## config.mk

```make
export PLATFORM = asap7
export DESIGN_NAME = uart_frame_reporter
export DESIGN_NICKNAME = d
export VERILOG_FILES = /design/src/rtl/uart_frame_reporter.sv
export SDC_FILE = /design/constraint.sdc
export NUM_CORES = 1
export LEC_CHECK = 0
export BUFFER_PORTS_ARGS = -buffer_cell BUFx2_ASAP7_75t_R
export CELL_PAD_IN_SITES_DETAIL_PLACEMENT = 1
export CELL_PAD_IN_SITES_GLOBAL_PLACEMENT = 2
export CORE_MARGIN = 1
export CORE_UTILIZATION = 41
export CORNER = WC
export DETAILED_ROUTE_END_ITERATION = 12
export PLACE_DENSITY = 0.95
export SETUP_SLACK_MARGIN = 50.0
export SLEW_MARGIN = 20
export SYNTH_ARGS = -nofsm -noshare
export SYNTH_HDL_FRONTEND = slang
export SYNTH_SLANG_ARGS = --single-unit
```

## constraint.sdc

```tcl
# times in ps, capacitances in fF
create_clock -name i_clock -period 2630 [get_ports i_clock]
set_input_delay 657.5 -clock i_clock [delete_from_list [all_inputs] [get_ports i_clock]]
set_output_delay 657.5 -clock i_clock [all_outputs]
set_load 2 [all_outputs]
```

## src/rtl/uart_frame_reporter.sv

```systemverilog
// uart_frame_reporter: snapshots CHANNELS words of DATA_W bits on a period tick or manual
// trigger and sends them as one 8N1 UART burst: header, sequence byte, data bytes (channel 0
// first, LSB first), then an optional XOR checksum byte.
// Optional feature macro: UART_FRAME_REPORTER_CHECKSUM_EN appends the checksum byte.
module uart_frame_reporter #(
    parameter int unsigned MAINCLOCK = 50000000,
    parameter int unsigned BAUDRATE  = 115200,
    parameter int unsigned DATA_W    = 64,
    parameter int unsigned CHANNELS  = 4,
    parameter int unsigned PERIOD    = 50000000,
    parameter logic [7:0]  HEADER    = 8'hA5
) (
    input  logic                         i_clock,
    input  logic                         i_reset,
    input  logic                         i_enable,
    input  logic                         i_trigger,
    input  logic [CHANNELS*DATA_W-1:0]   i_data,
    output logic                         o_busy,
    output logic                         o_done,
    output logic                         o_overrun,
    output logic [7:0]                   o_seq,
    output logic                         o_tx
);

    localparam int unsigned CLKS_PER_BIT = MAINCLOCK / BAUDRATE;
    localparam int unsigned DATA_BYTES   = CHANNELS * DATA_W / 8;
`ifdef UART_FRAME_REPORTER_CHECKSUM_EN
    localparam int unsigned CSUM_BYTES   = 1;
`else
    localparam int unsigned CSUM_BYTES   = 0;
`endif
    localparam int unsigned NBYTES       = 2 + DATA_BYTES + CSUM_BYTES;
    localparam int unsigned BAUD_W       = $clog2(CLKS_PER_BIT);
    localparam int unsigned BYTE_W       = $clog2(NBYTES);
    localparam int unsigned PER_W        = $clog2(PERIOD);

    localparam logic [BAUD_W-1:0] BAUD_LAST = BAUD_W'(CLKS_PER_BIT - 1);
    localparam logic [BYTE_W-1:0] BYTE_LAST = BYTE_W'(NBYTES - 1);
    localparam logic [PER_W-1:0]  PER_LAST  = PER_W'(PERIOD - 1);

    typedef enum logic [1:0] {StIdle, StStart, StData, StStop} state_e;

    state_e                       state_q, state_d;
    logic [BAUD_W-1:0]            baud_q, baud_d;
    logic [2:0]                   bit_q, bit_d;
    logic [BYTE_W-1:0]            byte_q, byte_d;
    logic [PER_W-1:0]             per_q, per_d;
    logic [CHANNELS*DATA_W-1:0]   shadow_q, shadow_d;
    logic [7:0]                   fseq_q, fseq_d;
    logic [7:0]                   seq_q, seq_d;
    logic                         tx_q, tx_d;
    logic                         done_q, done_d;
    logic                         overrun_q, overrun_d;

    logic       tick, req, baud_end, last_byte;
    logic [7:0] tx_byte;

    assign tick      = i_enable && (per_q == PER_LAST);
    assign req       = tick || i_trigger;
    assign baud_end  = (baud_q == BAUD_LAST);
    assign last_byte = (byte_q == BYTE_LAST);

    // State register
    always_ff @(posedge i_clock) begin
        if (i_reset) begin
            state_q <= StIdle;
        end else begin
            state_q <= state_d;
        end
    end

    // Next-state logic: one byte is START, eight DATA bits, STOP; bytes run back to back
    always_comb begin
        state_d = state_q;
        unique case (state_q)
            StIdle:  if (req) state_d = StStart;
            StStart: if (baud_end) state_d = StData;
            StData:  if (baud_end && bit_q == 3'd7) state_d = StStop;
            StStop:  if (baud_end) state_d = last_byte ? StIdle : StStart;
            default: state_d = StIdle;
        endcase
    end

    // Datapath registers: counters, snapshot, sequence and pulse flags
    always_ff @(posedge i_clock) begin
        if (i_reset) begin
            baud_q    <= '0;
            bit_q     <= '0;
            byte_q    <= '0;
            per_q     <= '0;
            shadow_q  <= '0;
            fseq_q    <= '0;
            seq_q     <= '0;
            tx_q      <= 1'b1;
            done_q    <= 1'b0;
            overrun_q <= 1'b0;
        end else begin
            baud_q    <= baud_d;
            bit_q     <= bit_d;
            byte_q    <= byte_d;
            per_q     <= per_d;
            shadow_q  <= shadow_d;
            fseq_q    <= fseq_d;
            seq_q     <= seq_d;
            tx_q      <= tx_d;
            done_q    <= done_d;
            overrun_q <= overrun_d;
        end
    end

    // Datapath next-state: period counter, baud/bit/byte counters, request capture
    always_comb begin
        per_d = per_q;
        if (i_enable) begin
            per_d = (per_q == PER_LAST) ? '0 : per_q + PER_W'(1);
        end

        baud_d = (state_q == StIdle || baud_end) ? '0 : baud_q + BAUD_W'(1);

        bit_d = bit_q;
        if (state_q == StStart) begin
            bit_d = '0;
        end else if (state_q == StData && baud_end) begin
            bit_d = bit_q + 3'd1;
        end

        byte_d = byte_q;
        if (state_q == StIdle) begin
            byte_d = '0;
        end else if (state_q == StStop && baud_end && !last_byte) begin
            byte_d = byte_q + BYTE_W'(1);
        end

        shadow_d = shadow_q;
        fseq_d   = fseq_q;
        if (state_q == StIdle && req) begin
            shadow_d = i_data;
            fseq_d   = seq_q;
        end

        done_d    = (state_q == StStop) && baud_end && last_byte;
        seq_d     = done_d ? seq_q + 8'd1 : seq_q;
        // A coincident tick and trigger is one request, so it can never overrun itself
        overrun_d = req && (state_q != StIdle);
    end

    // Output logic: pick the frame byte for the upcoming cycle and register the line level
    always_comb begin
        tx_byte = HEADER;
        if (byte_d == BYTE_W'(1)) begin
            tx_byte = fseq_q;
        end
        for (int unsigned i = 0; i < DATA_BYTES; i++) begin
            if (byte_d == BYTE_W'(i + 2)) begin
                tx_byte = shadow_q[i*8 +: 8];
            end
        end
`ifdef UART_FRAME_REPORTER_CHECKSUM_EN
        if (byte_d == BYTE_LAST) begin
            tx_byte = HEADER ^ fseq_q;
            for (int unsigned i = 0; i < DATA_BYTES; i++) begin
                tx_byte = tx_byte ^ shadow_q[i*8 +: 8];
            end
        end
`endif

        tx_d = 1'b1;
        unique case (state_d)
            StStart: tx_d = 1'b0;
            StData:  tx_d = tx_byte[bit_d];
            default: tx_d = 1'b1;
        endcase

        o_busy    = (state_q != StIdle);
        o_done    = done_q;
        o_overrun = overrun_q;
        o_seq     = seq_q;
        o_tx      = tx_q;
    end

endmodule

```

==> summary.md, run 1 <==
| Metric | Value |
|---|---|
| Overall die width | 26.2 µm |
| GPL Wtd Cong | 0.604 |
| Post-CTS Setup Inserts | 0 |
| Number of buffers inserted during clock tree synthesis | 19 |
| Arrival time of data at the critical path endpoint | 1502 ps |
| Hold bufs inserted after CTS | 0 |
| Portion of the post-synthesis area used by sequential elements | 39.0% |
| Final number of hold-violating endpoints | 0 |
| Initial core utilization | 41.4% |
| Antenna-violating nets left | 0 |
| Leakage | 3000 nW |
| Total setup violations reported at the end of the flow | 0 |
| Final HPWL from detailed placement | 4900 µm |
| Setup repair after global routing missed its margin | no |
| Start point of the worst hold path | per_q[6] |
| Yosys reg bits | 321 |
| DRC errors left | 0 |
| Number of sinks handled by clock tree synthesis | 321 |
| Post-Synthesis Net Count | 2104 |
| Total power divided by cell area | 1020 nW/µm² |
| Peak supply drop | 0.439 mV |
| Clock skew after layout | 12.0 ps |
| Series of cell instances along the critical path | BUFx2 > INVx1 > OR3x1 > OR3x1 > OR4x1 > NOR2x1 > OR2x2 > NAND2x2 > BUFx3 > BUFx5 > BUFx16f > BUFx16f > NAND2x1 > OA211x2 |
| Number of diodes | 0 |
| Largest stage delay on the critical path | 113 ps |
| CTS Root Cell | BUFx8_ASAP7_75t_R |
| Setup crit start | i_enable |
| Pre-CTS setup slack | 1128 ps |
| Number of instances in the synthesized netlist | 1844 |
| Row count | 89 |
| Mean cell area of the mapped netlist | 0.130 µm² |
| Clock-pin slew on the worst setup and hold paths | 23 ps |
| Total wirelength of the detailed-routed design | 6490 µm |
| Final Cycle Share | 53.4% |
| Pin count of the biggest net entering global routing | 124 |
| Fill count | 3419 |
| Number of H-tree levels | 1 |
| Max-cap violations | 0 |
| Area growth syn-to-layout | 3.46% |
| Area fraction of the dominant cell type after synthesis | 39.0% |
| Drt pass-1 iters | 4 |
| Share of final-layout standard cells stronger than drive strength 1 | 44.0% |
| Die area | 687 µm² |
| Final setup slack of the worst path | 1227 ps |
| Post-DR wirelength/cell | 3.30 µm |
| Ranking of synthesized cells by area | DFFHQNx1_ASAP7_75t_R 39%, OA211x2_ASAP7_75t_R 14%, BUFx2_ASAP7_75t_R 11% |
| Endpoint class of the critical path | register |
| Die boundary height | 26.2 µm |
| Beginning of the worst register-to-register path | state_q[1] |
| CTS max path bufs | 3 |
| Category of the critical setup timing path | in2reg |
| Pwr Total | 0.253 mW |
| NumNets Final | 2034 |
| Path category of the worst min-delay check | reg2reg |
| Fmax achieved | 713 MHz |
| Proportion of register bits with asynchronous set or reset after synthesis | 0% |
| Category of the worst setup path launch point | primary input |
| Worst EP required | 2729 ps |
| Global-route wire length before repair | 9220 µm |
| Synth Cell Area | 240 µm² |
| Global route overflow | 0 |
| Initial DRC count | 542 |
| Core Area | 580 µm² |
| Ys flop type | DFFHQNx1_ASAP7_75t_R |
| CP max FO | 53 |
| CTS tree | done |
| Tmin final | 1403 ps |
| Most common library cell in the layout ignoring fill and taps | DFFHQNx1_ASAP7_75t_R |
| Top Ports | 272 |
| Input/output buffers | 271 |
| Tightest slew margin relative to the limit | 18.6% |
| Total via count after detailed routing | 17000 |
| Result of the run | completed |
| Commonest cells after routing, fill and taps aside | 321 x DFFHQNx1_ASAP7_75t_R, 302 x NAND2x1_ASAP7_75t_R, 291 x OA211x2_ASAP7_75t_R |
| Count of yosys warnings during synthesis | 1 |
| GRT Util Overall | 10.9% |
| Slew at the pin closest to its max-slew limit | 260 ps |
| Number of max-slew violations in the final report | 0 |
| Critical-path cell with the highest stage delay | BUFx3_ASAP7_75t_R |
| Skew-Pair Late Insertion Delay | 126 ps |
| Yosys cell types | 39 |
| Per-cell via count in the routed design | 8.67 |
| Post-synth top area cell | DFFHQNx1_ASAP7_75t_R |
| Number of gates resized after CTS | 0 |
| Total negative setup slack | 0 ps |
| Number of global-route vias before repair | 15500 |
-- critical path: cells and delay by family --
| family | cells | cell delay (ps) |
|---|---|---|
| AND/OR/NAND/NOR | 7 | 415 |
| buffers and inverters | 6 | 337 |
| AO/OA/AOI/OAI | 1 | 42 |
-- metal layers --
layer | wire [µm] | GRT usage [%]
M5 | 278 | 2.69
M6 | 0 | 0
M2 | 2410 | 25.7
M3 | 3000 | 21.3
M7 | 0 | 0
M4 | 802 | 3.60
-- synthesized netlist by cell type, types with 23 or more instances --
cell	count
BUFx2_ASAP7_75t_R	376
DFFHQNx1_ASAP7_75t_R	321
NAND2x1_ASAP7_75t_R	303
OA211x2_ASAP7_75t_R	291
AND3x1_ASAP7_75t_R	71
INVx1_ASAP7_75t_R	50
AO21x1_ASAP7_75t_R	47
OR3x1_ASAP7_75t_R	42
AND2x2_ASAP7_75t_R	40
OA22x2_ASAP7_75t_R	33
OA21x2_ASAP7_75t_R	25
AO221x1_ASAP7_75t_R	24
OR4x1_ASAP7_75t_R	23
-- registers in the layout, summed over array words and instances (netlist names) --
signal,cells
baud_q,9
bit_q,3
byte_q,6
fseq_q,8
o_done,1
o_overrun,1
o_seq,8
o_tx,1
per_q,26
shadow_q,256
state_q,2
-- cells by family (layout without fill, tap and decap cells) --
logic type                count (synthesis)  count (layout)  synth area share [%]
buffers and inverters                   432             373                  12.6
AOI/OAI and AO/OA                       508             508                  25.8
and+or+nand+nor                         562             562                  21.2
xor gates and xnor gates                 21              21                  1.40
DFF                                     321             321                  39.0
-- layout make-up --
type	instances	area, µm²	area share [%]
inverters	50	2.23	0.898
flip-flops and latches	321	93.6	37.7
clock inverters	7	0.642	0.258
multi-input cells	1091	116	46.9
well taps	178	5.19	2.09
clock buffers	25	7.04	2.83
repair buffers	291	23.3	9.39
-- path summary, 6_finish.rpt --
check	endpoint	slack, ps	depth (start not counted)
setup reg to reg	o_tx	1559	14
setup / recovery	fseq_q[1]	1227	14
hold reg to reg	per_q[6]	99	2
hold / removal	per_q[6]	99	2
-- stage by stage --
| stage | cells | util [%] | hold WS [ps] | instance area [µm²] |
|---|---|---|---|---|
| floorplan | 1844 | - | 94.2 | 240 |
| global placement | 1923 | 41.1 | 97.1 | 238 |
| detailed placement | 1923 | 41.1 | 97.5 | 238 |
| CTS | 1955 | 42.4 | 98.1 | 246 |
| global route | 1963 | 42.8 | 103 | 249 |
| finish | 1963 | 42.8 | 98.8 | 249 |
-- power breakdown --
group	total [mW]	internal (mW)	switching, mW
sequential	0.132	0.125	0.00619
combinational	0.0346	0.0182	0.0144
clock	0.0862	0.0454	0.0406
(Power assumes the default switching activity.)
==> run 2: changes to the inputs <==
- ABC_AREA: default -> 1
- CORE_UTILIZATION: 41 -> 38
- PLACE_DENSITY: 0.95 -> 0.92
- clock period: 2630 -> 1350 ps (I/O delays scaled with it)
==> summary.md, run 2 <==
| Metric | Value |
|---|---|
| Endpoint class of the critical path | register |
| Worst Reg-to-Reg Cells | 21 (+7) |
| Minimum hold slack | 95.9 ps (-2.89 ps) |
| Most common library cell in the layout ignoring fill and taps | DFFHQNx1_ASAP7_75t_R |
| Setup crit start | byte_q[1] |
| Proportion of register bits with asynchronous set or reset after synthesis | 0% (unchanged) |
| Clock power share | 36.6% (+2.5 points) |
| Leakage | 3060 nW (+1.9%) |
| Final HPWL from detailed placement | 4560 µm (-6.9%) |
| Peak supply drop | 0.863 mV (+96%) |
| Hold bufs inserted after CTS | 0 (unchanged) |
| Fraction of power spent switching nets | 24.4% (+0.18 points) |
| Tmin final | 1034 ps |
| Reg-to-reg slack, setup | 316 ps (-1243 ps) |
| CTS Root Cell | BUFx8_ASAP7_75t_R |
| GRT Util Overall | 9.47% (-1.4 points) |
| Setup repair after global routing missed its margin | no |
| Top cells by instance count after synthesis | 364 x BUFx2_ASAP7_75t_R, 321 x DFFHQNx1_ASAP7_75t_R, 321 x NAND2x1_ASAP7_75t_R |
| Global-route wire length before repair | 8850 µm (-4.0%) |
| Top Ports | 272 (unchanged) |
| Final number of hold-violating endpoints | 0 (unchanged) |
| Worst EP required | 1470 ps (-1259 ps) |
| End point of the critical path | o_tx |
| Cell with the most instances after synthesis | BUFx2_ASAP7_75t_R |
| Arrival time of data at the critical path endpoint | 1154 ps (-348 ps) |
| Die boundary height | 27.3 µm (+4.2%) |
| Largest registers in the final layout | shadow_q x256, per_q x26, baud_q x9 |
| Pre-CTS setup slack | 336 ps (-791 ps) |
| Number of H-tree levels | 1 (unchanged) |
| CTS max path bufs | 3 (unchanged) |
| Sequential fraction of design power | 50.7% (-1.5 points) |
| Total setup violations reported at the end of the flow | 0 (unchanged) |
| CTS tree | done |
| Fmax achieved | 967 MHz |
| Clock skew after layout | 13.2 ps (+1.21 ps) |
| Initial core utilization | 38.3% (-3.1 points) |
| Final setup slack of the worst path | 316 ps (-911 ps) |
| Row count | 93 (+4.5%) |
| Cell Count, Final, Fillers Out | 2141 (+9.1%) |
| Initial DRC count | 460 (-15%) |
| Core Area | 635 µm² (+9.4%) |
| Post-CTS Setup Inserts | 0 (unchanged) |
| Synth Cell Area | 243 µm² (+1.3%) |
| Portion of the post-synthesis area used by sequential elements | 38.5% (-0.49 points) |
| Post-synth top area cell | DFFHQNx1_ASAP7_75t_R |
| Number of gates resized after CTS | 0 (unchanged) |
| Total via count after detailed routing | 16300 (-4.1%) |
| Result of the run | completed |
| Max-cap violations | 0 (unchanged) |
| Tightest slew margin relative to the limit | 20.5% (+1.9 points) |
| Flip-flop count of the largest register, all copies and words added | 256 (unchanged) |
| DRC errors left | 0 (unchanged) |
| Yosys reg bits | 321 (unchanged) |
| Switching power total | 0.124 mW (+100%) |
| Number of instances in the synthesized netlist | 1954 (+6.0%) |
| Slew at the pin closest to its max-slew limit | 254 ps (-5.92 ps) |
| CP max FO | 31 (-42%) |
| Area fraction of the dominant cell type after synthesis | 38.5% (-0.49 points) |
| Number of global-route vias before repair | 15700 (+1.5%) |
| Ranking of synthesized cells by area | DFFHQNx1_ASAP7_75t_R 38%, OA211x2_ASAP7_75t_R 13%, NAND2x1_ASAP7_75t_R 12% |
| Area growth syn-to-layout | 4.55% |
| Number of diodes | 0 (unchanged) |
| Global route overflow | 0 (unchanged) |
| Number of buffers inserted during clock tree synthesis | 21 (+2) |
| Yosys cell types | 41 (+5.1%) |
| Final Cycle Share | 76.6% |
| Number of placed instances with taps included | 2098 (+9.1%) |
| Drt pass-1 iters | 4 (unchanged) |
| Total negative setup slack | 0 ps (unchanged) |
| Path category of the worst min-delay check | reg2reg |
| Overall die width | 27.3 µm (+4.2%) |
| Clock-pin slew on the worst setup and hold paths | 23 ps (about the same) |
| Largest reg by FF count | shadow_q |
| Count of yosys warnings during synthesis | 1 (unchanged) |
| Cell internal pwr | 0.381 mW (+100%) |
| Logic gate share of total power | 12.7% (-1.0 points) |
| Post-Synthesis Net Count | 2214 (+5.2%) |
| Cell area reported after detailed placement | 244 µm² (+2.2%) |
| Share of final-layout standard cells stronger than drive strength 1 | 38.1% (-5.9 points) |
| Pin count of the biggest net entering global routing | 148 (+19%) |
| Per-cell via count in the routed design | 7.62 (-12%) |
| End of the worst register-to-register path | o_tx |
| GPL Wtd Cong | 0.572 (-5.3%) |
| Category of the critical setup timing path | reg2reg |
| Total wirelength of the detailed-routed design | 6040 µm (-7.0%) |
| Post-DR wirelength/cell | 2.82 µm (-15%) |
| Total power divided by cell area | 2000 nW/µm² (+97%) |
| Number of sinks handled by clock tree synthesis | 321 (unchanged) |
| Skew-Pair Late Insertion Delay | 133 ps (+7 ps) |
| Commonest cells after routing, fill and taps aside | 321 x DFFHQNx1_ASAP7_75t_R, 320 x NAND2x1_ASAP7_75t_R, 276 x BUFx2_ASAP7_75t_R |
| Ys flop type | DFFHQNx1_ASAP7_75t_R |
| NumNets Final | 2154 (+5.9%) |
| Antenna-violating nets left | 0 (unchanged) |
| Beginning of the worst register-to-register path | byte_q[1] |
| Category of the worst setup path launch point | register |
| Mean cell area of the mapped netlist | 0.124 µm² (-4.4%) |
| Die area | 745 µm² (+8.5%) |
| Number of max-slew violations in the final report | 0 (unchanged) |
| Fin area | 254 µm² (+2.3%) |
| Input/output buffers | 271 (unchanged) |
-- run 2: cell types whose count changed in the layout (fill, tap and decap cells not counted), sizes merged, moves of 16 or more --
cell,previous run,this run
INV,57,150
AO32,21,2
OR4,23,3
OA22,33,8
AO221,24,7
NOR2,16,89
AOI21,11,53
OA211,291,275
NAND2,303,325
OAI21,13,48
-- run 2: worst min-delay path by stage --
stage                          from   endpoint  cells past startpoint
final                      o_seq[7]   o_seq[7]                      1
after global routing      per_q[20]  per_q[20]                      2
after CTS                  o_seq[7]   o_seq[7]                      1
after detailed placement   o_seq[7]   o_seq[7]                      1
after global placement     o_seq[7]   o_seq[7]                      1
after floorplan            o_seq[7]   o_seq[7]                      1
-- run 2: final cells by class --
class / count / area, µm²
Fill cell: 3779 / 380
Multi-Input combinational cell: 1118 / 116
Sequential cell: 321 / 93.6
Timing Repair Buffer: 287 / 22.4
Clock buffer: 31 / 8.24
Tap cell: 233 / 6.79
Inverter: 145 / 6.59
Clock inverter: 6 / 0.816
-- run 2: critical path, stage by stage (launching register included) --
cell,delay (ps)
DFFHQNx1_ASAP7_75t_R,120
NAND2x2_ASAP7_75t_R,40
NOR2x2_ASAP7_75t_R,25
AOI21x1_ASAP7_75t_R,67
INVx4_ASAP7_75t_R,46
OAI21x1_ASAP7_75t_R,33
OAI21x1_ASAP7_75t_R,30
NAND2x1_ASAP7_75t_R,36
NOR2x1_ASAP7_75t_R,58
INVx3_ASAP7_75t_R,85
NOR2x1_ASAP7_75t_R,96
INVx2_ASAP7_75t_R,42
OA21x2_ASAP7_75t_R,41
OA21x2_ASAP7_75t_R,31
OA211x2_ASAP7_75t_R,43
AND5x1_ASAP7_75t_R,72
OA21x2_ASAP7_75t_R,39
NAND2x1_ASAP7_75t_R,14
AOI21x1_ASAP7_75t_R,21
AOI21x1_ASAP7_75t_R,23
AOI21x1_ASAP7_75t_R,21
AOI21x1_ASAP7_75t_R,17
-- run 2: layer usage --
| metal | global-route usage (%) | up-vias | wire, µm |
|---|---|---|---|
| M1 | - | 6259 | - |
| M2 | 21.8 | 9068 | 2370 |
| M3 | 19.7 | 755 | 2960 |
| M4 | 2.08 | 237 | 455 |
| M5 | 2.35 | 2 | 257 |
| M6 | 0 | 0 | 0 |
| M7 | 0 | - | 0 |
-- run 2: cell families after synthesis --
group                  Yosys count  synth area share, %
AND/OR/NAND/NOR                611                 23.4
buffers and inverters          515                 13.9
flip-flops                     321                 38.5
XOR/XNOR                         5                0.330
AO/OA/AOI/OAI                  502                 23.9
-- run 2: metrics by stage --
step	power, mW	util (%)
2_1_floorplan	0.326	-
6_report	0.508	40.1
5_1_grt	0.520	40.1
3_3_place_gp	0.326	38.4
4_1_cts	0.509	39.8
3_5_place_dp	0.327	38.4
-- run 2: power by group through the flow --
stage | registers [mW] | clock network [mW] | logic [mW]
2_1_floorplan | 0.262 | 0 | 0.0642
3_3_place_gp | 0.264 | 0 | 0.0622
3_5_place_dp | 0.264 | 0 | 0.0632
4_1_cts | 0.257 | 0.188 | 0.0636
5_1_grt | 0.258 | 0.194 | 0.0679
6_report | 0.257 | 0.186 | 0.0647
==> run 3: changes to the inputs <==
- clock period: 1350 -> 1045 ps (I/O delays scaled with it)
==> summary.md, run 3 (same netlist as run 2, synthesis figures left out) <==
| Metric | Value |
|---|---|
| Result of the run | completed |
| Sequential fraction of design power | 51.9% (+1.2 points) |
| Switching power total | 0.156 mW (+26%) |
| Number of diodes | 0 (unchanged) |
| Fill count | 3770 (-0.24%) |
| Max-cap violations | 0 (unchanged) |
| Number of placed instances with taps included | 2105 (+0.33%) |
| Hold bufs inserted after CTS | 0 (unchanged) |
| Number of global-route vias before repair | 15500 (-0.94%) |
| Total power divided by cell area | 2530 nW/µm² (+27%) |
| Final HPWL from detailed placement | 4650 µm (+2.0%) |
| CTS tree | done |
| M4 wire length | 453 µm (-0.44%) |
| Top Layer Used | M5 |
| Drt pass-1 iters | 4 (unchanged) |
| Core Area | 635 µm² (unchanged) |
| Fraction of power spent switching nets | 24.2% (-0.20 points) |
| Antenna-violating nets left | 0 (unchanged) |
| Worst hold path stage count | 1 (unchanged) |
| Sequential cell area | 93.6 µm² (about the same) |
| Total setup violations reported at the end of the flow | 0 (unchanged) |
| Input/output buffers | 271 (unchanged) |
| Initial DRC count | 511 (+11%) |
| Largest reg by FF count | shadow_q |
| Worst EP required | 1146 ps (-324 ps) |
| Die area | 745 µm² (unchanged) |
| Row count | 93 (unchanged) |
| DRC errors left | 0 (unchanged) |
| GPL Wtd Cong | 0.602 (+5.3%) |
| Skew-Pair Late Insertion Delay | 130 ps (-4 ps) |
| Per-cell via count in the routed design | 7.59 (-0.41%) |
| Initial core utilization | 38.3% (unchanged) |
| Global-route wire length before repair | 8880 µm (+0.35%) |
| Logic gate share of total power | 12.7% (about the same) |
| CTS Root Cell | BUFx8_ASAP7_75t_R |
| Area growth syn-to-layout | 4.53% (about the same) |
| Leakage | 3060 nW (-0.17%) |
| Number of buffers inserted during clock tree synthesis | 20 (-4.8%) |
| Die boundary height | 27.3 µm (unchanged) |
| Final Cycle Share | 91.5% (+15 points) |
| Cell Count, Final, Fillers Out | 2148 (+0.33%) |
| Most common library cell in the layout ignoring fill and taps | DFFHQNx1_ASAP7_75t_R |
| M3 wirelength from detailed routing | 2900 µm (-1.9%) |
| Total wirelength of the detailed-routed design | 6080 µm (+0.66%) |
| Largest registers in the final layout | shadow_q x256, per_q x26, baud_q x9 |
| Post-DR wirelength/cell | 2.83 µm (+0.33%) |
| Total negative setup slack | 0 ps (unchanged) |
| Final number of hold-violating endpoints | 0 (unchanged) |
| Clock skew after layout | 13.6 ps (+0.378 ps) |
| GRT Util Overall | 9.50% (+0.033 points) |
| CP max FO | 9 (-71%) |
| Endpoint class of the critical path | register |
| Fmax achieved | 1050 MHz (+8.2%) |
| Area of the multi-input gates | 116 µm² (+0.58%) |
| Overall die width | 27.3 µm (unchanged) |
| Number of max-slew violations in the final report | 0 (unchanged) |
| Worst Reg-to-Reg Cells | 25 (+19%) |
| Category of the critical setup timing path | reg2reg |
| Top Ports | 272 (unchanged) |
| Pin count of the biggest net entering global routing | 117 (-21%) |
| NumNets Final | 2161 (+0.32%) |
| Commonest cells after routing, fill and taps aside | 320 x DFFHQNx1_ASAP7_75t_R, 316 x NAND2x1_ASAP7_75t_R, 287 x BUFx2_ASAP7_75t_R |
| Setup repair after global routing missed its margin | no |
| Tightest slew margin relative to the limit | 18.2% (-2.3 points) |
| CTS max path bufs | 3 (unchanged) |
| Number of H-tree levels | 1 (unchanged) |
| Slew at the pin closest to its max-slew limit | 262 ps (+7.23 ps) |
| Share of final-layout standard cells stronger than drive strength 1 | 38.9% (+0.75 points) |
| M2 Routed Length | 2420 µm (+2.4%) |
| Cell internal pwr | 0.485 mW (+27%) |
| Path category of the worst min-delay check | reg2reg |
| Flip-flop count of the largest register, all copies and words added | 256 (unchanged) |
| Peak supply drop | 1.07 mV (+24%) |
| Global route overflow | 0 (unchanged) |
| Total via count after detailed routing | 16300 (-0.080%) |
| Category of the worst setup path launch point | register |
| Clock power share | 35.4% (-1.2 points) |
| Clock-pin slew on the worst setup and hold paths | 23 ps (about the same) |
| Tmin final | 956 ps (-78.0 ps) |
| Number of sinks handled by clock tree synthesis | 321 (unchanged) |
| Arrival time of data at the critical path endpoint | 1056 ps (-97 ps) |
run 3: cell count changes in the layout (fill, tap and decap cells not counted), moves of 4 or more:
cell                 before  now
BUFx2_ASAP7_75t_R       276  287
NAND2x1_ASAP7_75t_R     320  316
BUFx6f_ASAP7_75t_R        3    7
NAND2x2_ASAP7_75t_R       5    9
BUFx16f_ASAP7_75t_R      22   18
run 3: path summary, 6_finish.rpt:
check | endpoint | from | slack (ps)
max reg2reg | o_tx | byte_q[1] | 89
min reg2reg | o_seq[7] | o_seq[7] | 97
max | o_tx | byte_q[1] | 89
min | o_seq[7] | o_seq[7] | 97
run 3: layer usage:
metal  vias up  track usage, %
M3         799            19.2
M6           0               0
M4         246            2.22
M5           0            2.78
M2        8992            22.2
M7           -               0
M1        6271               -
run 3: critical path, stage by stage, from the launching register on:
cell,delay (ps)
DFFHQNx2_ASAP7_75t_R,122
NAND2x2_ASAP7_75t_R,36
NOR2x2_ASAP7_75t_R,24
AOI21x1_ASAP7_75t_R,42
BUFx2_ASAP7_75t_R,50
NAND3x1_ASAP7_75t_R,18
AOI21x1_ASAP7_75t_R,58
NOR2x2_ASAP7_75t_R,66
NAND3x2_ASAP7_75t_R,76
INVx1_ASAP7_75t_R,40
AO21x1_ASAP7_75t_R,43
OAI22x1_ASAP7_75t_R,28
AOI21x1_ASAP7_75t_R,22
OAI21x1_ASAP7_75t_R,25
NAND3x1_ASAP7_75t_R,19
AOI21x1_ASAP7_75t_R,23
OAI21x1_ASAP7_75t_R,20
AOI21x1_ASAP7_75t_R,24
OAI21x1_ASAP7_75t_R,23
OAI21x1_ASAP7_75t_R,26
NAND2x1_ASAP7_75t_R,21
AOI21x1_ASAP7_75t_R,29
OAI21x1_ASAP7_75t_R,21
AOI21x1_ASAP7_75t_R,22
OAI21x1_ASAP7_75t_R,22
AOI21x1_ASAP7_75t_R,20
run 3: stage by stage:
step | setup WS, ps | area, µm² | hold slack, ps | power, mW | utilization [%]
finish | 89.2 | 254 | 97.2 | 0.643 | 40.1
detailed placement | 39.3 | 244 | 96.8 | 0.423 | 38.5
floorplan | 200 | 243 | 93.1 | 0.421 | -
global route | 57.4 | 254 | 101 | 0.660 | 40.1
global placement | 65.6 | 244 | 95.2 | 0.422 | 38.5
CTS | 53.9 | 253 | 96.9 | 0.646 | 39.9
run 3: power by group through the flow:
stage	sequential, mW	clock (mW)	combinational, mW
global placement	0.342	0	0.0801
finish	0.334	0.228	0.0816
global route	0.335	0.239	0.0857
floorplan	0.338	0	0.0824
detailed placement	0.342	0	0.0808
CTS	0.334	0.231	0.0814
run 3: final cells by class:
class                   count  share of cell area, %
multi-input cells        1118                   45.8
flip-flops and latches    321                   36.8
repair buffers            294                   8.69
clock buffers              33                   3.17
well taps                 233                   2.67
inverters                 145                   2.61
clock inverters             3                  0.195
repair inverters            1                 0.0229
run 3: repair_timing:
action | 4_1_cts | 5_1_grt
setup buffers | 3 | 3
hold endpoints to repair | 0 | 0
endpoints found under the setup margin | 1 | 1
pin swaps | 1 | 2
resized for setup | 1 | 12
cloned | 1 | 0
